Note: the PDK is modified. The flow below ran on IHP SG13G2 with a modified .lib file, in which the cells' delays, pin capacitances and power were randomly rescaled. The results are therefore not those of the original IHP SG13G2. The other PDK files (.lef, .gds, wire RC) are unchanged.

$ cat config.mk
export PLATFORM = ihp-sg13g2
export DESIGN_NAME = alu_result_fifo
export DESIGN_NICKNAME = d
export VERILOG_FILES = /design/src/rtl/alu_pkg.sv /design/src/rtl/seg7_decoder.sv /design/src/rtl/alu_result_fifo.sv
export SDC_FILE = /design/constraint.sdc
export NUM_CORES = 1
export LEC_CHECK = 0
export BUFFER_PORTS_ARGS = -buffer_cell sg13g2_buf_2
export CORE_ASPECT_RATIO = 0.8
export CORE_MARGIN = 24
export CORE_UTILIZATION = 30
export DETAILED_ROUTE_END_ITERATION = 10
export GPL_ROUTABILITY_DRIVEN = 0
export LIB_FILES = /design/modified/sg13g2_stdcell_typ_1p20V_25C.lib
export SLEW_MARGIN = 20
export SYNTH_ARGS = -nofsm -noshare
export SYNTH_HDL_FRONTEND = slang
export SYNTH_HIERARCHICAL = 1
export SYNTH_SLANG_ARGS = --single-unit
$ cat constraint.sdc
create_clock -name Clock -period 1.2 [get_ports Clock]
set_input_delay 0.12 -clock Clock [delete_from_list [all_inputs] [get_ports Clock]]
set_output_delay 0.12 -clock Clock [all_outputs]
set_load 0.05 [all_outputs]
$ cat src/rtl/alu_pkg.sv
// Shared constants for the ALU result FIFO: storage geometry and the
// active-low seven-segment patterns used by the display decoders.
package alu_pkg;

  localparam int DEPTH  = 4;
  localparam int DATA_W = 8;

  localparam logic [6:0] SEG_BLANK = 7'h7F;

  // Packed table indexed by hex digit: element 15 is listed first.
  localparam logic [15:0][6:0] SEG_TABLE = {
    7'h0E, 7'h06, 7'h21, 7'h46, 7'h03, 7'h08, 7'h10, 7'h00,
    7'h78, 7'h02, 7'h12, 7'h19, 7'h30, 7'h24, 7'h79, 7'h40
  };

  function automatic logic [6:0] seg7Of(input logic [3:0] digit);
    return SEG_TABLE[digit];
  endfunction

endpackage

$ cat src/rtl/seg7_decoder.sv
// Purely combinational hex digit to active-low seven-segment decoder.
import alu_pkg::*;

module seg7_decoder (
  input  logic [3:0] digit_i,
  output logic [6:0] seg_o
);

  assign seg_o = seg7Of(digit_i);

endmodule

$ cat src/rtl/alu_result_fifo.sv
// Four-entry FIFO of ALU results driven by edge-detected push/pop keys,
// showing the head entry and the occupancy on three seven-segment digits.
import alu_pkg::*;

module alu_result_fifo #(
  parameter int DEPTH = alu_pkg::DEPTH
) (
  input  logic       Clock,
  input  logic       Reset_b,
  input  logic [7:0] ALUout,
  input  logic       Push,
  input  logic       Pop,
  output logic [6:0] HEX0,
  output logic [6:0] HEX1,
  output logic [6:0] HEX2,
  output logic       Full,
  output logic       Empty,
  output logic       Overflow
);

  localparam int PTR_W = $clog2(DEPTH);
  localparam int CNT_W = PTR_W + 1;

  logic [DATA_W-1:0] mem_q [DEPTH];
  logic [PTR_W-1:0]  wrPtr_q, wrPtr_d, rdPtr_q, rdPtr_d;
  logic [CNT_W-1:0]  count_q, count_d;
  logic              push_q, pop_q, overflow_q, overflow_d;
  logic              pushEv, popEv, pushAcc, popAcc;
  logic [6:0]        headLoSeg, headHiSeg, countSeg;
  logic [DATA_W-1:0] head;

  // A pop frees the head slot in the same cycle, so a full FIFO can still
  // accept a push that coincides with a pop.
  always_comb begin
    pushEv     = Push & ~push_q;
    popEv      = Pop & ~pop_q;
    Full       = (count_q == CNT_W'(DEPTH));
    Empty      = (count_q == '0);
    popAcc     = popEv & ~Empty;
    pushAcc    = pushEv & (~Full | popAcc);
    wrPtr_d    = pushAcc ? wrPtr_q + 1'b1 : wrPtr_q;
    rdPtr_d    = popAcc ? rdPtr_q + 1'b1 : rdPtr_q;
    count_d    = count_q;
    if (pushAcc && !popAcc) count_d = count_q + 1'b1;
    if (popAcc && !pushAcc) count_d = count_q - 1'b1;
    overflow_d = overflow_q | (pushEv & Full & ~popAcc);
  end

  // Edge history resets high so a key already held at reset release must be
  // released and pressed again before it counts.
  always_ff @(posedge Clock or negedge Reset_b) begin
    if (!Reset_b) begin
      wrPtr_q    <= '0;
      rdPtr_q    <= '0;
      count_q    <= '0;
      push_q     <= 1'b1;
      pop_q      <= 1'b1;
      overflow_q <= 1'b0;
    end else begin
      wrPtr_q    <= wrPtr_d;
      rdPtr_q    <= rdPtr_d;
      count_q    <= count_d;
      push_q     <= Push;
      pop_q      <= Pop;
      overflow_q <= overflow_d;
    end
  end

  always_ff @(posedge Clock) begin
    if (pushAcc) mem_q[wrPtr_q] <= ALUout;
  end

  assign head     = mem_q[rdPtr_q];
  assign Overflow = overflow_q;

  seg7_decoder uHex0 (.digit_i(head[3:0]), .seg_o(headLoSeg));
  seg7_decoder uHex1 (.digit_i(head[7:4]), .seg_o(headHiSeg));
  seg7_decoder uHex2 (.digit_i({1'b0, count_q}), .seg_o(countSeg));

  assign HEX0 = Empty ? SEG_BLANK : headLoSeg;
  assign HEX1 = Empty ? SEG_BLANK : headHiSeg;
  assign HEX2 = countSeg;

endmodule

$ cat ihp-sg13g2_excerpts/config.mk
# From ihp-sg13g2/config.mk (excerpt)
# A value set with ?= is a default, which the design's own settings replace.
export DONT_USE_CELLS += \
sg13g2_lgcp_1 \
sg13g2_sighold \
sg13g2_slgcp_1 \
sg13g2_dfrbp_2
export IO_PLACER_V ?= Metal2
export IO_PLACER_H ?= Metal3
export MIN_ROUTING_LAYER    ?= Metal2
export MAX_ROUTING_LAYER    ?= Metal5
$ cat ihp-sg13g2_excerpts/tech.lef
# From ihp-sg13g2/lef/sg13g2_tech.lef (excerpt)
LAYER Metal1
  TYPE ROUTING ;
  DIRECTION HORIZONTAL ;
  PITCH 0.42 ;
  WIDTH 0.16 ;
END Metal1
LAYER Metal2
  TYPE ROUTING ;
  DIRECTION VERTICAL ;
  PITCH 0.48 ;
  WIDTH 0.20 ;
END Metal2
LAYER Metal3
  TYPE ROUTING ;
  DIRECTION HORIZONTAL ;
  PITCH 0.42 ;
  WIDTH 0.20 ;
END Metal3
LAYER Metal4
  TYPE ROUTING ;
  DIRECTION VERTICAL ;
  PITCH 0.48 ;
  WIDTH 0.20 ;
END Metal4
LAYER Metal5
  TYPE ROUTING ;
  DIRECTION HORIZONTAL ;
  PITCH 0.42 ;
  WIDTH 0.20 ;
END Metal5
# From ihp-sg13g2/lef/sg13g2_stdcell.lef (excerpt)
SITE CoreSite
  CLASS CORE ;
  SIZE 0.48 BY 3.78 ;
END CoreSite
$ cat ihp-sg13g2_excerpts/setRC.tcl
# From ihp-sg13g2/setRC.tcl (excerpt)
# kohm/um and pF/um, for estimates until the routed wires are extracted.
set_layer_rc -layer Metal2 -resistance 2.53519E-03 -capacitance 1.69121E-04
set_layer_rc -layer Metal3 -resistance 1.54329E-03 -capacitance 1.82832E-04
set_layer_rc -layer Metal4 -resistance 6.31424E-04 -capacitance 1.66454E-04
set_layer_rc -layer Metal5 -resistance 6.84051E-04 -capacitance 8.57431E-05
set_wire_rc -signal -resistance 2.07259E-03 -capacitance 1.73072E-04
set_wire_rc -clock -resistance 2.48603E-03 -capacitance 1.44812E-04
$ cat ihp-sg13g2_excerpts/modified/cells.lib
/* modified .lib: these are not the original PDK's values */
/* An excerpt, not the whole library; the values are the modified ones that the flow read. Cells:
   for some kinds of gate, the type with the most instances after synthesis of run 1. Some cells of
   the worst setup path after synthesis of run 1 are included. Some of that path's arcs have their
   delay table, with only the index points near the path's slews and loads. Of an arc's conditions,
   only those that set its delay on the path are kept. The other tables are samples, cut to their
   first index points. Everything else is left out. */
/* /design/modified/sg13g2_stdcell_typ_1p20V_25C.lib (modified) */
library (sg13g2_stdcell_typ_1p20V_25C) {
  delay_model : table_lookup;
  capacitive_load_unit (1,pf);
  leakage_power_unit : "1pW";
  time_unit : "1ns";
  voltage_unit : "1V";
  nom_voltage : 1.2;
  power_lut_template (POWER_7x7ds1) {
    variable_1 : input_transition_time;
    variable_2 : total_output_net_capacitance;
  }
  lu_table_template (TIMING_DELAY_7x7ds1) {
    variable_1 : input_net_transition;
    variable_2 : total_output_net_capacitance;
  }
  power_lut_template (passive_POWER_7x1ds1) {
    variable_1 : input_transition_time;
  }
  cell (sg13g2_a21oi_1) {
    area : 9.072;
    cell_leakage_power : 152.254;
    pin (Y) {
      direction : "output";
      function : "!((A1*A2)+B1)";
    }
    pin (A1) {
      direction : "input";
      capacitance : 0.00277281;
    }
    pin (A2) {
      direction : "input";
      capacitance : 0.00280553;
    }
    pin (B1) {
      direction : "input";
      capacitance : 0.00264803;
    }
  }
  cell (sg13g2_a221oi_1) {
    area : 14.5152;
    pin (Y) {
      direction : "output";
      function : "!((A1*A2)+(B1*B2)+C1)";
      timing () {
        related_pin : "A1";
        timing_sense : negative_unate;
        timing_type : combinational;
        when : "(A2 * B1 * !B2 * !C1)";
        cell_rise (TIMING_DELAY_7x7ds1) {
          index_1 ("0.0186, 0.0966, 0.174");
          index_2 ("0.001, 0.0234");
          values ( \
            "0.111062, 0.319644", \
            "0.140542, 0.351312", \
            "0.161003, 0.375183" \
          );
        }
      }
    }
    pin (A1) {
      direction : "input";
      capacitance : 0.00272923;
    }
    pin (A2) {
      direction : "input";
      capacitance : 0.00276227;
    }
    pin (B1) {
      direction : "input";
      capacitance : 0.00269057;
    }
    pin (B2) {
      direction : "input";
      capacitance : 0.00277894;
    }
    pin (C1) {
      direction : "input";
      capacitance : 0.00262743;
    }
  }
  cell (sg13g2_and2_1) {
    area : 9.072;
    cell_leakage_power : 213.296;
    pin (X) {
      direction : "output";
      function : "(A*B)";
      timing () {
        related_pin : "A";
        timing_sense : positive_unate;
        timing_type : combinational;
        cell_rise (TIMING_DELAY_7x7ds1) {
          index_1 ("0.0186, 0.0966");
          index_2 ("0.001, 0.0234");
          values ( \
            "0.0450823, 0.0918558", \
            "0.0669713, 0.114407" \
          );
        }
      }
    }
    pin (A) {
      direction : "input";
      capacitance : 0.00231373;
    }
    pin (B) {
      direction : "input";
      capacitance : 0.00230787;
    }
  }
  cell (sg13g2_buf_4) {
    area : 14.5152;
    cell_leakage_power : 364.342;
    pin (X) {
      direction : "output";
      function : "A";
      timing () {
        related_pin : "A";
        timing_sense : positive_unate;
        timing_type : combinational;
        cell_fall (TIMING_DELAY_7x7ds1) {
          index_1 ("0.0186, 0.0966, 0.174");
          index_2 ("0.001, 0.0936");
          values ( \
            "0.0668157, 0.135511", \
            "0.106834, 0.176609", \
            "0.133242, 0.205248" \
          );
        }
      }
    }
    pin (A) {
      direction : "input";
      capacitance : 0.00370215;
    }
  }
  cell (sg13g2_dfrbpq_1) {
    area : 48.9888;
    cell_leakage_power : 888.298;
    pin (Q) {
      direction : "output";
      function : "IQ";
      timing () {
        related_pin : "CLK";
        timing_sense : non_unate;
        timing_type : rising_edge;
        cell_rise (TIMING_DELAY_7x7ds1) {
          index_1 ("0.0186, 0.0966, 0.174");
          index_2 ("0.001, 0.0234");
          values ( \
            "0.117234, 0.166167", \
            "0.145412, 0.194776", \
            "0.164664, 0.213938" \
          );
        }
      }
    }
    pin (CLK) {
      direction : "input";
      capacitance : 0.00238192;
      internal_power () {
        rise_power (passive_POWER_7x1ds1) {
          index_1 ("0.0186, 0.0966, 0.174");
          values ( \
            "0.0113782, 0.0109803, 0.0110075" \
          );
        }
      }
    }
    pin (D) {
      direction : "input";
      capacitance : 0.00122087;
    }
    pin (RESET_B) {
      direction : "input";
      capacitance : 0.00437453;
    }
    ff (IQ,IQN) {
      clear : "RESET_B'";
      clocked_on : "CLK";
      next_state : "D";
    }
  }
  cell (sg13g2_inv_1) {
    area : 5.4432;
    cell_leakage_power : 129.157;
    pin (Y) {
      direction : "output";
      function : "!(A)";
      timing () {
        related_pin : "A";
        timing_sense : negative_unate;
        timing_type : combinational;
        cell_rise (TIMING_DELAY_7x7ds1) {
          index_1 ("0.0186, 0.0966, 0.174");
          index_2 ("0.001, 0.0234");
          values ( \
            "0.0156292, 0.0645216", \
            "0.0302734, 0.096808", \
            "0.0375891, 0.122383" \
          );
        }
      }
    }
    pin (A) {
      direction : "input";
      capacitance : 0.00246601;
    }
  }
  cell (sg13g2_mux2_1) {
    area : 18.144;
    cell_leakage_power : 330.094;
    pin (X) {
      direction : "output";
      function : "(!S*A0)+(S*A1)";
      internal_power () {
        related_pin : "S";
        rise_power (POWER_7x7ds1) {
          index_1 ("0.0186, 0.0966");
          index_2 ("0.001, 0.0234, 0.039");
          values ( \
            "0.00971214, 0.0101194, 0.0101488", \
            "0.00961441, 0.010001, 0.0100635" \
          );
        }
      }
    }
    pin (A0) {
      direction : "input";
      capacitance : 0.00319763;
    }
    pin (A1) {
      direction : "input";
      capacitance : 0.0033173;
    }
    pin (S) {
      direction : "input";
      capacitance : 0.00580786;
    }
  }
  cell (sg13g2_mux4_1) {
    area : 38.1024;
    pin (X) {
      direction : "output";
      function : "(A0*(!S0*!S1))+(A1*(S0*!S1))+(A2*(!S0*S1))+(A3*(S0*S1))";
      timing () {
        related_pin : "S0";
        timing_sense : negative_unate;
        timing_type : combinational;
        when : "(A2 * !A3 * S1)";
        cell_fall (TIMING_DELAY_7x7ds1) {
          index_1 ("0.174, 0.3294");
          index_2 ("0.001, 0.0234");
          values ( \
            "0.296041, 0.388056", \
            "0.338407, 0.430204" \
          );
        }
      }
    }
    pin (A0) {
      direction : "input";
      capacitance : 0.00319976;
    }
    pin (A1) {
      direction : "input";
      capacitance : 0.0031737;
    }
    pin (A2) {
      direction : "input";
      capacitance : 0.00319821;
    }
    pin (A3) {
      direction : "input";
      capacitance : 0.00326923;
    }
    pin (S0) {
      direction : "input";
      capacitance : 0.0094861;
    }
    pin (S1) {
      direction : "input";
      capacitance : 0.00577076;
    }
  }
  cell (sg13g2_nand2b_1) {
    area : 9.072;
    pin (Y) {
      direction : "output";
      function : "!(!A_N*B)";
      timing () {
        related_pin : "A_N";
        timing_sense : positive_unate;
        timing_type : combinational;
        cell_fall (TIMING_DELAY_7x7ds1) {
          index_1 ("0.0186, 0.0966");
          index_2 ("0.001, 0.0234");
          values ( \
            "0.0432287, 0.109493", \
            "0.0654521, 0.132126" \
          );
        }
      }
    }
    pin (A_N) {
      direction : "input";
      capacitance : 0.0019507;
    }
    pin (B) {
      direction : "input";
      capacitance : 0.00263207;
    }
  }
  cell (sg13g2_nand3_1) {
    area : 9.072;
    cell_leakage_power : 148.214;
    pin (Y) {
      direction : "output";
      function : "!(A*B*C)";
      internal_power () {
        related_pin : "C";
        rise_power (POWER_7x7ds1) {
          index_1 ("0.0186, 0.0966, 0.174");
          index_2 ("0.001, 0.0234");
          values ( \
            "0.00165314, 0.00166152", \
            "0.00150391, 0.00158652", \
            "0.001546, 0.00154688" \
          );
        }
      }
    }
    pin (A) {
      direction : "input";
      capacitance : 0.0025054;
    }
    pin (B) {
      direction : "input";
      capacitance : 0.00261826;
    }
    pin (C) {
      direction : "input";
      capacitance : 0.00259188;
    }
  }
  cell (sg13g2_nor2b_1) {
    area : 9.072;
    cell_leakage_power : 181.059;
    pin (Y) {
      direction : "output";
      function : "!(A+!B_N)";
      timing () {
        related_pin : "A";
        timing_sense : negative_unate;
        timing_type : combinational;
        cell_rise (TIMING_DELAY_7x7ds1) {
          index_1 ("0.0186, 0.0966, 0.174");
          index_2 ("0.001, 0.0234, 0.039");
          values ( \
            "0.0314366, 0.149598, 0.229848", \
            "0.0518461, 0.18099, 0.261342", \
            "0.0628485, 0.210754, 0.292373" \
          );
        }
      }
    }
    pin (A) {
      direction : "input";
      capacitance : 0.00254343;
    }
    pin (B_N) {
      direction : "input";
      capacitance : 0.00197136;
    }
  }
  cell (sg13g2_o21ai_1) {
    area : 9.072;
    cell_leakage_power : 162.099;
    pin (Y) {
      direction : "output";
      function : "!((A1+A2)*B1)";
      timing () {
        related_pin : "A1";
        timing_sense : negative_unate;
        timing_type : combinational;
        cell_rise (TIMING_DELAY_7x7ds1) {
          index_1 ("0.0186, 0.0966, 0.174");
          index_2 ("0.001, 0.0234");
          values ( \
            "0.0441154, 0.147594", \
            "0.0629299, 0.168981", \
            "0.0751634, 0.187285" \
          );
        }
      }
    }
    pin (A1) {
      direction : "input";
      capacitance : 0.00374242;
    }
    pin (A2) {
      direction : "input";
      capacitance : 0.00370807;
    }
    pin (B1) {
      direction : "input";
      capacitance : 0.00356269;
    }
  }
  cell (sg13g2_or2_1) {
    area : 9.072;
    cell_leakage_power : 119.491;
    pin (X) {
      direction : "output";
      function : "(A+B)";
      timing () {
        related_pin : "A";
        timing_sense : positive_unate;
        timing_type : combinational;
        cell_rise (TIMING_DELAY_7x7ds1) {
          index_1 ("0.0966, 0.174");
          index_2 ("0.039, 0.0648, 0.108");
          values ( \
            "0.14246, 0.192597, 0.276317", \
            "0.159816, 0.209907, 0.293593" \
          );
        }
      }
    }
    pin (A) {
      direction : "input";
      capacitance : 0.00219719;
    }
    pin (B) {
      direction : "input";
      capacitance : 0.00204444;
    }
  }
  cell (sg13g2_tiehi) {
    area : 7.2576;
    cell_leakage_power : 59.8081;
    pin (L_HI) {
      direction : "output";
      function : "1";
    }
  }
  cell (sg13g2_xnor2_1) {
    area : 14.5152;
    cell_leakage_power : 323.313;
    pin (Y) {
      direction : "output";
      function : "!(A^B)";
      timing () {
        related_pin : "A";
        timing_sense : non_unate;
        timing_type : combinational;
        cell_rise (TIMING_DELAY_7x7ds1) {
          index_1 ("0.0186, 0.0966");
          index_2 ("0.001, 0.0234, 0.039");
          values ( \
            "0.0592917, 0.203192, 0.301218", \
            "0.0893122, 0.238255, 0.336678" \
          );
        }
      }
    }
    pin (A) {
      direction : "input";
      capacitance : 0.00590288;
    }
    pin (B) {
      direction : "input";
      capacitance : 0.00534273;
    }
  }
}
# results with the modified .lib
Cells and area after synthesis of run 1, for the excerpt's cell types.
Cells by type: dfrbpq_1 (number 42, area of all instances 2057.5 µm²); mux2_1 (number 32, area of all instances 580.6 µm²); nand3_1 (number 21, area of all instances 190.5 µm²); or2_1 (number 17, area of all instances 154.2 µm²); nor2b_1 (number 16, area of all instances 145.2 µm²); o21ai_1 (number 15, area of all instances 136.1 µm²); a21oi_1 (number 13, area of all instances 117.9 µm²); mux4_1 (number 8, area of all instances 304.8 µm²); buf_4 (number 8, area of all instances 116.1 µm²); inv_1 (number 8, area of all instances 43.5 µm²); nand2b_1 (number 7, area of all instances 63.5 µm²); and2_1 (number 6, area of all instances 54.4 µm²); a221oi_1 (number 4, area of all instances 58.1 µm²); xnor2_1 (number 4, area of all instances 58.1 µm²); tiehi (number 1, area of all instances 7.3 µm²); types not in the excerpt (16) (number 65, area of all instances 682.0 µm²); total (number 267, area of all instances 4769.8 µm²).

Worst setup path after synthesis of run 1, arc by arc. Ideal clock, no wire load.

Kind: flip-flop to output port. Clock arrival at the launching flip-flop: 0.0000 ns.

Arc by arc: dfrbpq_1 (pins CLK to Q, transitions rise to rise, input transition 0.0000 ns, load capacitance 0.0027 pF, arc delay 0.1141 ns, output arrival 0.1141 ns); buf_2 (pins A to X, transitions rise to rise, input transition 0.0177 ns, load capacitance 0.0991 pF, arc delay 0.2128 ns, output arrival 0.3270 ns); mux4_1 (pins S0 to X, transitions rise to fall, input transition 0.2244 ns, load capacitance 0.0158 pF, arc delay 0.3705 ns, output arrival 0.6975 ns); buf_4 (pins A to X, transitions fall to fall, input transition 0.0911 ns, load capacitance 0.0270 pF, arc delay 0.1236 ns, output arrival 0.8210 ns); nand2b_1 (pins A_N to Y, transitions fall to fall, input transition 0.0400 ns, load capacitance 0.0052 pF, arc delay 0.0619 ns, output arrival 0.8829 ns); a221oi_1 (pins A1 to Y, transitions fall to rise, input transition 0.0328 ns, load capacitance 0.0022 pF, arc delay 0.1275 ns, output arrival 1.0104 ns); or2_1 (pins A to X, transitions rise to rise, input transition 0.1030 ns, load capacitance 0.0500 pF, arc delay 0.1653 ns, output arrival 1.1757 ns).

Arrival: 1.1757 ns. Data required time: 1.0800 ns. Path slack: -0.0957 ns.

# results with the modified .lib
==> impl_metrics.py, run 1 <==
metrics = {
    "floorplan": {
        "die_h_um": 160.8,
        "well_tap_count": 0,
        "core_um2": 15420,
        "initial_core_util_pct": 30.94,
        "die_w_um": 189.0,
        "placementRows": 29,
        "pin_count": 36,
        "fp.dieArea_um2": 30390,
    },
    "global_route": {
        "grt_pass1_vias": 2257,
        "track_usage_pct": 3.910,
        "grt_max_degree": 11,
        "antenna_found_initial": 0,
        "grt_pass1_wl_um": 13910,
        "grt.overflow.total": 0,
    },
    "routing": {
        "wl_metal3_um": 3963,
        "wl_um": 8892,
        "drtIter0Drc": 69,
        "first_pass_iters": 4,
        "top_layer": "Metal4",
        "via_count": 2162,
        "detail-route-antenna-nets": 0,
        "route.metal4.wl_um": 80,
        "metal2Wirelength_um": 4848,
        "via_per_inst": 5.689,
        "routedWlPerCell_um": 23.40,
        "drc": 0,
    },
    "worst_setup_path": {
        "critical_path_arrival_ns": 1.33,
        "path_cells": "buf_8 > mux4_1 > buf_1 > nand2b_1 > a221oi_1 > or2_2 > buf_8",
        "worst_setup_path_end_kind": "output port",
        "max_stage_delay_ns": 0.32,
        "crit_start": "rdPtr_q[0]$_DFFE_PN0P_",
        "crit_path_frequent_cell": "buf_8",
        "worstSetupPathType": "flip-flop to output port",
        "reg2reg_from": "count_q[1]$_DFFE_PN0P_",
        "critPathSlowestCell": "mux4_1",
        "cp.required_ns": 1.08,
        "cp_top_family": "multiplexers",
        "path_buf_inv": 3,
        "critPathLaunchType": "flip-flop",
        "crit_path_max_fanout": 6,
    },
    "clock_tree": {
        "clk_path_buf_depth": 2,
        "clock_latency_ns": 0.19,
        "clockRootBuffer": "buf_8",
        "cts_sinks": 42,
        "cts_buffers": 9,
        "cts_tree": "built",
        "cts.reportedPaths.clkPinSlew_ns": 0.03,
        "cts_htree_levels": 3,
        "hold_buffers": 0,
    },
    "placement": {
        "port-buffer-count": 35,
        "dp_slack_ns": -0.1051,
        "hpwlAfterDp_um": 6679,
    },
    "logic_synthesis": {
        "netlist_area_um2": 4770,
        "ys_seq_area_share_pct": 43.14,
        "synth-seq-cells": 42,
        "synth_cell_types": 31,
        "synth_warnings": 6,
        "synthCells": 267,
        "synth.avg_cell_area_um2": 17.87,
    },
    "finish": {
        "final_nets": 388,
        "nFillCells": 969,
        "n_antenna_cell": 0,
        "areaGrowthSynthToFinish_pct": 28.45,
        "drive_gt1_share_pct": 22.11,
    },
    "timing": {
        "hold_viol": 0,
        "period_share_pct": 120.4,
        "slew_viol_final": 0,
        "setup_viol": 14,
        "setup_ws_ns": -0.2451,
        "fmax_ghz": 0.6920,
        "min_period_ns": 1.445,
        "worstMarginPinSlew_ns": 0.2141,
        "grt_setup_unrepaired": "true",
        "finClkSkew_ns": 0.003382,
        "drv_fanout": 0,
        "slew_headroom_pct": 91.46,
    },
    "status": {
        "outcome": "complete, but fails checks",
        "violations": "setup timing",
    },
    "min_path": {
        "worstHoldPathType": "input port to flip-flop",
        "hp-start": "Push",
    },
    "run": {
        "drv_cap": 0,
    },
}
-- cell families after synthesis --
group | synth area share [%]
AO/OA/AOI/OAI | 7.907
XOR/XNOR | 1.522
buffers and inverters | 7.265
flip-flops | 43.14
multiplexers | 18.56
other | 0.3043
AND/OR/NAND/NOR | 21.30
-- area by class of cell --
class	instances	area (um^2)	share of cell area, %
tie	34	246.8	4.027
sequential	42	2059	33.61
clock buffer	9	212.3	3.465
clock inverter	6	32.66	0.5330
inverter	8	48.99	0.7995
timing repair buffer	87	1114	18.18
multi-input combinational	194	2413	39.38
-- synthesized netlist by cell type --
cell type   n  share of area (%)
a21oi_1    13                2.5
a221oi_1    4                1.2
a22oi_1     6                1.4
and2_1      6                1.1
and4_1      2               0.61
buf_1       2               0.30
buf_2       6                1.1
buf_4       8                2.4
buf_8       5                2.5
dfrbpq_1   42                 43
inv_1       8               0.91
mux2_1     32                 12
mux4_1      8                6.4
nand2_1    17                2.6
nand2_2     1               0.23
nand2b_1    7                1.3
nand3_1    21                4.0
nand3b_1    1               0.27
nand4_1     3               0.68
nor2_1     11                1.7
nor2b_1    16                3.0
nor3_1      1               0.19
nor3_2      4                1.4
nor4_1      3               0.68
o21ai_1    15                2.9
or2_1      17                3.2
or3_1       1               0.27
tiehi       1               0.15
tielo       1               0.15
xnor2_1     4                1.2
xor2_1      1               0.30
-- metal layers --
metal   GRT usage, %  vias to the layer above
Metal1             -                     1165
Metal2         9.396                      969
Metal3         6.550                       28
Metal4             0                        0
Metal5             0                        -
-- flip-flops by register name (all words and copies together), names as in the netlist --
signal    count
push_q        1
pop_q         1
wrPtr_q       2
Overflow      1
count_q       3
rdPtr_q       2
mem_q        32
-- repair_timing --
| action | 4_1_cts | 5_1_grt |
|---|---|---|
| setup buffers | 7 | 8 |
| resized for setup | 32 | 25 |
| pin swaps | 5 | 8 |
| setup endpoints to repair | 14 | 33 |
| endpoints found under the hold margin | 0 | 0 |
-- worst register-to-register path, delay by kind of cell (launching register included) --
| kind | cells | stage delay, ns |
|---|---|---|
| buffers and inverters | 1 | 0.12 |
| DFF | 1 | 0.18 |
| muxes | 1 | 0.24 |
| and+or+nand+nor | 3 | 0.40 |
-- metrics by stage --
stage	hold slack [ns]	utilization [%]	std cells	setup TNS, ns	cell area [um^2]
after CTS	0.03197	38.21	372	-2.691	5891
final	0.04062	39.74	380	-2.418	6127
after global placement	0.1992	34.81	350	-0.5228	5367
after detailed placement	0.1976	34.81	350	-0.7759	5367
after floorplan	0.1574	-	299	0	5011
after global routing	0.03014	39.74	380	-3.645	6127
-- placed cells by master (no fill, tap or decap), types with 9 or more instances in the layout --
cell type,synthesis,final
a21oi_1,13,11
buf_2,6,28
dfrbpq_1,42,41
mux2_1,32,32
inv_1,8,13
or2_1,17,15
nor2b_1,16,11
nand2_1,17,17
nor2_1,11,9
o21ai_1,15,15
buf_1,2,32
buf_8,5,35
tiehi,1,32
nand3_1,21,21
-- path summary, 6_finish.rpt --
check	to	slack, ns	cells past startpoint
worst max-delay path	HEX0[3]	-0.25	7
worst min-delay path	push_q$_DFF_PN1_	0.04	2
worst max register to register	mem_q[3][2]$_DFFE_PP_	0.19	5
worst min register to register	Overflow$_DFF_PN0_	0.20	2
max in group asynchronous	count_q[2]$_DFFE_PN0P_	0.86	2
min in group asynchronous	wrPtr_q[1]$_DFFE_PN0P_	0.14	1
Power of run 1 is left out: the tool's default activity adds up to more than one toggle a clock period on the data nets, which glitch-free logic cannot reach.
==> run 2, diff against run 1 <==
- SKIP_CTS_REPAIR_TIMING: not set -> 1
# results with the modified .lib
==> run 2 against run 1 <==
The run still ends with setup timing unresolved. Worst setup slack worse by 0.0081 ns. Core utilization is 0.36 points lower. Cell area is 0.92% lower. Largest cell class unchanged. Count of clock-buffer cells in the layout stayed put. First-iteration DRC count is 5.8% higher. Hold slack hardly changed. Sequential share of layout area is 0.31 points higher.
==> impl_metrics.py, run 2 (same netlist as run 1, synthesis figures left out) <==
metrics = {
    "finish": {
        "largest-register": "mem_q",
        "n_antenna_cell": 0,
        "final_common_cell": "dfrbpq_1",
        "areaGrowthSynthToFinish_pct": 27.27,
        "largest_reg_flops": 32,
        "final_nets": 388,
        "finalCoreUtilization_pct": 39.38,
        "drive_gt1_share_pct": 20.53,
        "top_regs": "mem_q: 32 flops, count_q: 3 flops",
        "final_cell_mix": "41 x dfrbpq_1, 34 x buf_1, 32 x mux2_1, 32 x tiehi, 31 x buf_8",
    },
    "routing": {
        "wl_metal3_um": 3983,
        "drc": 0,
        "via_count": 2172,
        "metal2Wirelength_um": 5020,
        "wl_um": 9046,
        "detail-route-antenna-nets": 0,
        "first_pass_iters": 4,
        "drtIter0Drc": 73,
        "via_per_inst": 5.716,
        "routedWlPerCell_um": 23.81,
        "route.metal4.wl_um": 42,
    },
    "clock_tree": {
        "cts_sinks": 42,
        "cts.reportedPaths.clkPinSlew_ns": 0.03,
        "cts_tree": "built",
        "clock_latency_ns": 0.19,
        "cts_buffers": 9,
        "cts_htree_levels": 3,
        "clk_path_buf_depth": 2,
        "clockRootBuffer": "buf_8",
    },
    "status": {
        "outcome": "complete, but fails checks",
        "violations": "setup timing",
    },
    "floorplan": {
        "initial_core_util_pct": 30.94,
        "core_um2": 15420,
        "die_w_um": 189.0,
        "fp.dieArea_um2": 30390,
        "placementRows": 29,
        "well_tap_count": 0,
        "pin_count": 36,
        "die_h_um": 160.8,
    },
    "global_route": {
        "antenna_found_initial": 0,
        "grt_pass1_vias": 2226,
        "track_usage_pct": 3.862,
        "grt_max_degree": 11,
        "grt_pass1_wl_um": 13690,
        "grt.overflow.total": 0,
    },
    "timing": {
        "period_share_pct": 121.1,
        "worstMarginPinSlew_ns": 0.2143,
        "grt_setup_unrepaired": "true",
        "finClkSkew_ns": 0.003394,
        "setup_ws_ns": -0.2533,
        "fmax_ghz": 0.6881,
        "min_period_ns": 1.453,
        "drv_fanout": 0,
        "slew_viol_final": 0,
        "slew_headroom_pct": 91.46,
        "hold_viol": 0,
        "setup_viol": 14,
    },
    "worst_setup_path": {
        "crit_path_max_fanout": 6,
        "path_buf_inv": 3,
        "critPathLaunchType": "flip-flop",
        "worst_setup_path_end_kind": "output port",
        "crit_path_frequent_cell": "buf_8",
        "critical_path_arrival_ns": 1.33,
        "path_cells": "buf_8 > mux4_1 > buf_1 > nand2b_1 > a221oi_1 > or2_2 > buf_8",
        "max_stage_delay_ns": 0.34,
        "cp.required_ns": 1.08,
        "cp_top_family": "multiplexers",
        "critPathSlowestCell": "mux4_1",
        "worstSetupPathType": "flip-flop to output port",
    },
    "run": {
        "drv_cap": 0,
    },
    "placement": {
        "port-buffer-count": 35,
        "hpwlAfterDp_um": 6679,
    },
    "min_path": {
        "worstHoldPathType": "input port to flip-flop",
    },
}
==> run 2: cell type report <==
class                           instances  area, um^2
Clock inverter                          6       32.66
Multi-Input combinational cell        194        2390
Timing Repair Buffer                   87        1074
Fill cell                             976        9346
Sequential cell                        42        2059
Inverter                                8       56.25
Tie cell                               34       246.8
Clock buffer                            9       212.3
==> run 2: per-stage QoR <==
step | hold slack [ns] | setup TNS, ns | setup WS, ns | cells | instance area, um^2
floorplan | 0.1574 | 0 | 0.02083 | 299 | 5011
global placement | 0.1992 | -0.5228 | -0.08920 | 350 | 5367
detailed placement | 0.1976 | -0.7759 | -0.1051 | 350 | 5367
CTS | 0.03197 | -3.696 | -0.3135 | 365 | 5612
global route | 0.03014 | -3.908 | -0.3460 | 380 | 6071
finish | 0.04072 | -2.628 | -0.2533 | 380 | 6071
==> run 2: final timing paths <==
path,startpoint,endpoint,slack (ns),depth (start not counted)
min in group asynchronous,Reset_b,wrPtr_q[1]$_DFFE_PN0P_,0.14,1
max in group asynchronous,Reset_b,count_q[2]$_DFFE_PN0P_,0.86,2
setup / recovery,rdPtr_q[0]$_DFFE_PN0P_,HEX1[3],-0.25,7
hold reg to reg,Overflow$_DFF_PN0_,Overflow$_DFF_PN0_,0.20,2
hold / removal,Push,push_q$_DFF_PN1_,0.04,2
setup reg to reg,count_q[1]$_DFFE_PN0P_,mem_q[3][2]$_DFFE_PP_,0.18,5
==> run 2: routing by layer <==
layer	GRT usage, %	part of all wire (%)
Metal5	0	0
Metal4	0	0.46
Metal3	6.606	44
Metal2	9.103	55
Power of run 2 is left out for the same reason.
==> run 3, diff against run 2 <==
- CELL_PAD_IN_SITES_DETAIL_PLACEMENT: not set -> 0
- CELL_PAD_IN_SITES_GLOBAL_PLACEMENT: not set -> 1
- PLACE_DENSITY_LB_ADDON: not set -> 0.1
# results with the modified .lib
==> run 3 against run 2 <==
The flow still finishes with violations (setup timing). Highest routed layer unchanged. Critical endpoint is now HEX0[1]. Count of clock-buffer cells in the layout stayed put. Worst setup slack improved by 0.026 ns. Global-route usage grew 0.096 points. First-iteration DRC count decreased by 21%.
==> impl_metrics.py, run 3 (same netlist as run 1, synthesis figures left out) <==
metrics = {
    "timing": {
        "setup_viol": 14,
        "slew_viol_final": 0,
        "hold_viol": 0,
        "fmax_ghz": 0.7008,
        "slew_headroom_pct": 77.57,
        "period_share_pct": 118.9,
        "setup_ws_ns": -0.2269,
        "min_period_ns": 1.427,
        "worstMarginPinSlew_ns": 0.5624,
        "grt_setup_unrepaired": "true",
        "finClkSkew_ns": 0.001446,
        "drv_fanout": 0,
        "tns_ns": -2.646,
    },
    "routing": {
        "routedWlPerCell_um": 22.87,
        "via_per_inst": 5.529,
        "detail-route-antenna-nets": 0,
        "wl_um": 8989,
        "drc": 0,
        "drtIter0Drc": 58,
        "first_pass_iters": 4,
        "via_count": 2173,
    },
    "clock_tree": {
        "cts_tree": "built",
        "cts_htree_levels": 3,
        "cts_sinks": 42,
        "cts.reportedPaths.clkPinSlew_ns": 0.03,
        "clockRootBuffer": "buf_8",
        "cts_buffers": 9,
        "clk_path_buf_depth": 2,
        "clock_latency_ns": 0.18,
    },
    "global_route": {
        "antenna_found_initial": 0,
        "use_metal2_pct": 9.074,
        "track_usage_pct": 3.958,
        "gr-usage-metal4_pct": 0,
        "grt_pass1_vias": 2249,
        "grt.overflow.total": 0,
        "top_usage_layer": "Metal2",
        "grt_pass1_wl_um": 13770,
        "grt_use_metal3_pct": 6.968,
        "grt_max_degree": 11,
    },
    "finish": {
        "top_regs": "mem_q: 32 flops, count_q: 3 flops",
        "final_nets": 401,
        "final_cell_mix": "41 x buf_1, 40 x dfrbpq_1, 33 x buf_2, 32 x mux2_1, 32 x tiehi",
        "areaGrowthSynthToFinish_pct": 29.71,
        "n_antenna_cell": 0,
        "nFillCells": 992,
        "final_common_cell": "buf_1",
        "final_cells": 393,
        "largest_reg_flops": 32,
        "largest-register": "mem_q",
        "finalInstanceArea_um2": 6187,
        "drive_gt1_share_pct": 23.41,
    },
    "run": {
        "drv_cap": 0,
    },
    "placement": {
        "hpwlAfterDp_um": 6830,
        "dp_slack_ns": -0.08660,
        "port-buffer-count": 35,
        "dp_cells": 367,
        "placed_cell_area_um2": 5487,
    },
    "worst_setup_path": {
        "path_cells": "buf_8 > mux4_1 > buf_1 > buf_2 > a21oi_2 > o21ai_1 > or2_1 > buf_8",
        "critical_path_arrival_ns": 1.31,
        "reg2reg_from": "count_q[0]$_DFFE_PN0P_",
        "cp.required_ns": 1.08,
        "worstSetupPathType": "flip-flop to output port",
        "critPathSlowestCell": "mux4_1",
        "critPathLaunchType": "flip-flop",
        "worst_setup_path_end_kind": "output port",
        "crit_path_frequent_cell": "buf_8",
        "crit_path_max_fanout": 5,
        "crit_start": "rdPtr_q[0]$_DFFE_PN0P_",
        "max_stage_delay_ns": 0.35,
    },
    "floorplan": {
        "die_h_um": 160.8,
        "fp.dieArea_um2": 30390,
        "die_w_um": 189.0,
        "placementRows": 29,
        "core_um2": 15420,
        "pin_count": 36,
        "initial_core_util_pct": 30.94,
        "well_tap_count": 0,
    },
    "min_path": {
        "hp-start": "Push",
        "worstHoldPathType": "input port to flip-flop",
    },
    "status": {
        "violations": "setup timing",
        "outcome": "complete, but fails checks",
    },
}
==> run 3: cell count changes in the layout (fill, tap and decap cells not counted), moves of 2 or more <==
cell     delta
buf_1       +7
buf_2       +7
a21oi_1     -2
a21oi_2     +2
inv_2       +2
==> run 3: final timing paths <==
path	end	slack, ns	cells after the start
max	HEX0[1]	-0.23	8
min	push_q$_DFF_PN1_	0.04	2
max reg2reg	mem_q[2][4]$_DFFE_PP_	0.11	4
min reg2reg	Overflow$_DFF_PN0_	0.20	2
max in group asynchronous	count_q[2]$_DFFE_PN0P_	0.82	2
min in group asynchronous	rdPtr_q[0]$_DFFE_PN0P_	0.12	1
==> run 3: worst max-delay path: cells and delay by family, from the launching register on <==
| family | cells | cell delay, ns |
|---|---|---|
| mux | 1 | 0.35 |
| flops | 1 | 0.15 |
| buf+inv | 4 | 0.41 |
| compound gates | 2 | 0.12 |
| simple gates | 1 | 0.08 |
==> run 3: layer usage <==
layer	up-vias	share of wire, %	wire length [um]
Metal3	17	47	4265
Metal1	1194	-	-
Metal2	962	52	4641
Metal5	-	0	0
Metal4	0	0.91	82
==> run 3: cell type report <==
class                      instances  area [um^2]  share of cell area (%)
inverter                           8        47.17                  0.7625
multi-input combinational        194         2422                   39.15
clock buffer                       9        212.3                   3.431
clock inverter                     6        32.66                  0.5279
sequential                        42         2061                   33.31
timing repair buffer             100         1165                   18.83
tie                               34        246.8                   3.988
==> run 3: through the flow <==
| stage | util, % | hold slack (ns) |
|---|---|---|
| detailed placement | 35.59 | 0.1980 |
| global placement | 35.59 | 0.1975 |
| finish | 40.13 | 0.04368 |
| floorplan | - | 0.1574 |
| global route | 40.13 | 0.03040 |
| CTS | 37.18 | 0.03469 |
Power of run 3 is left out for the same reason.
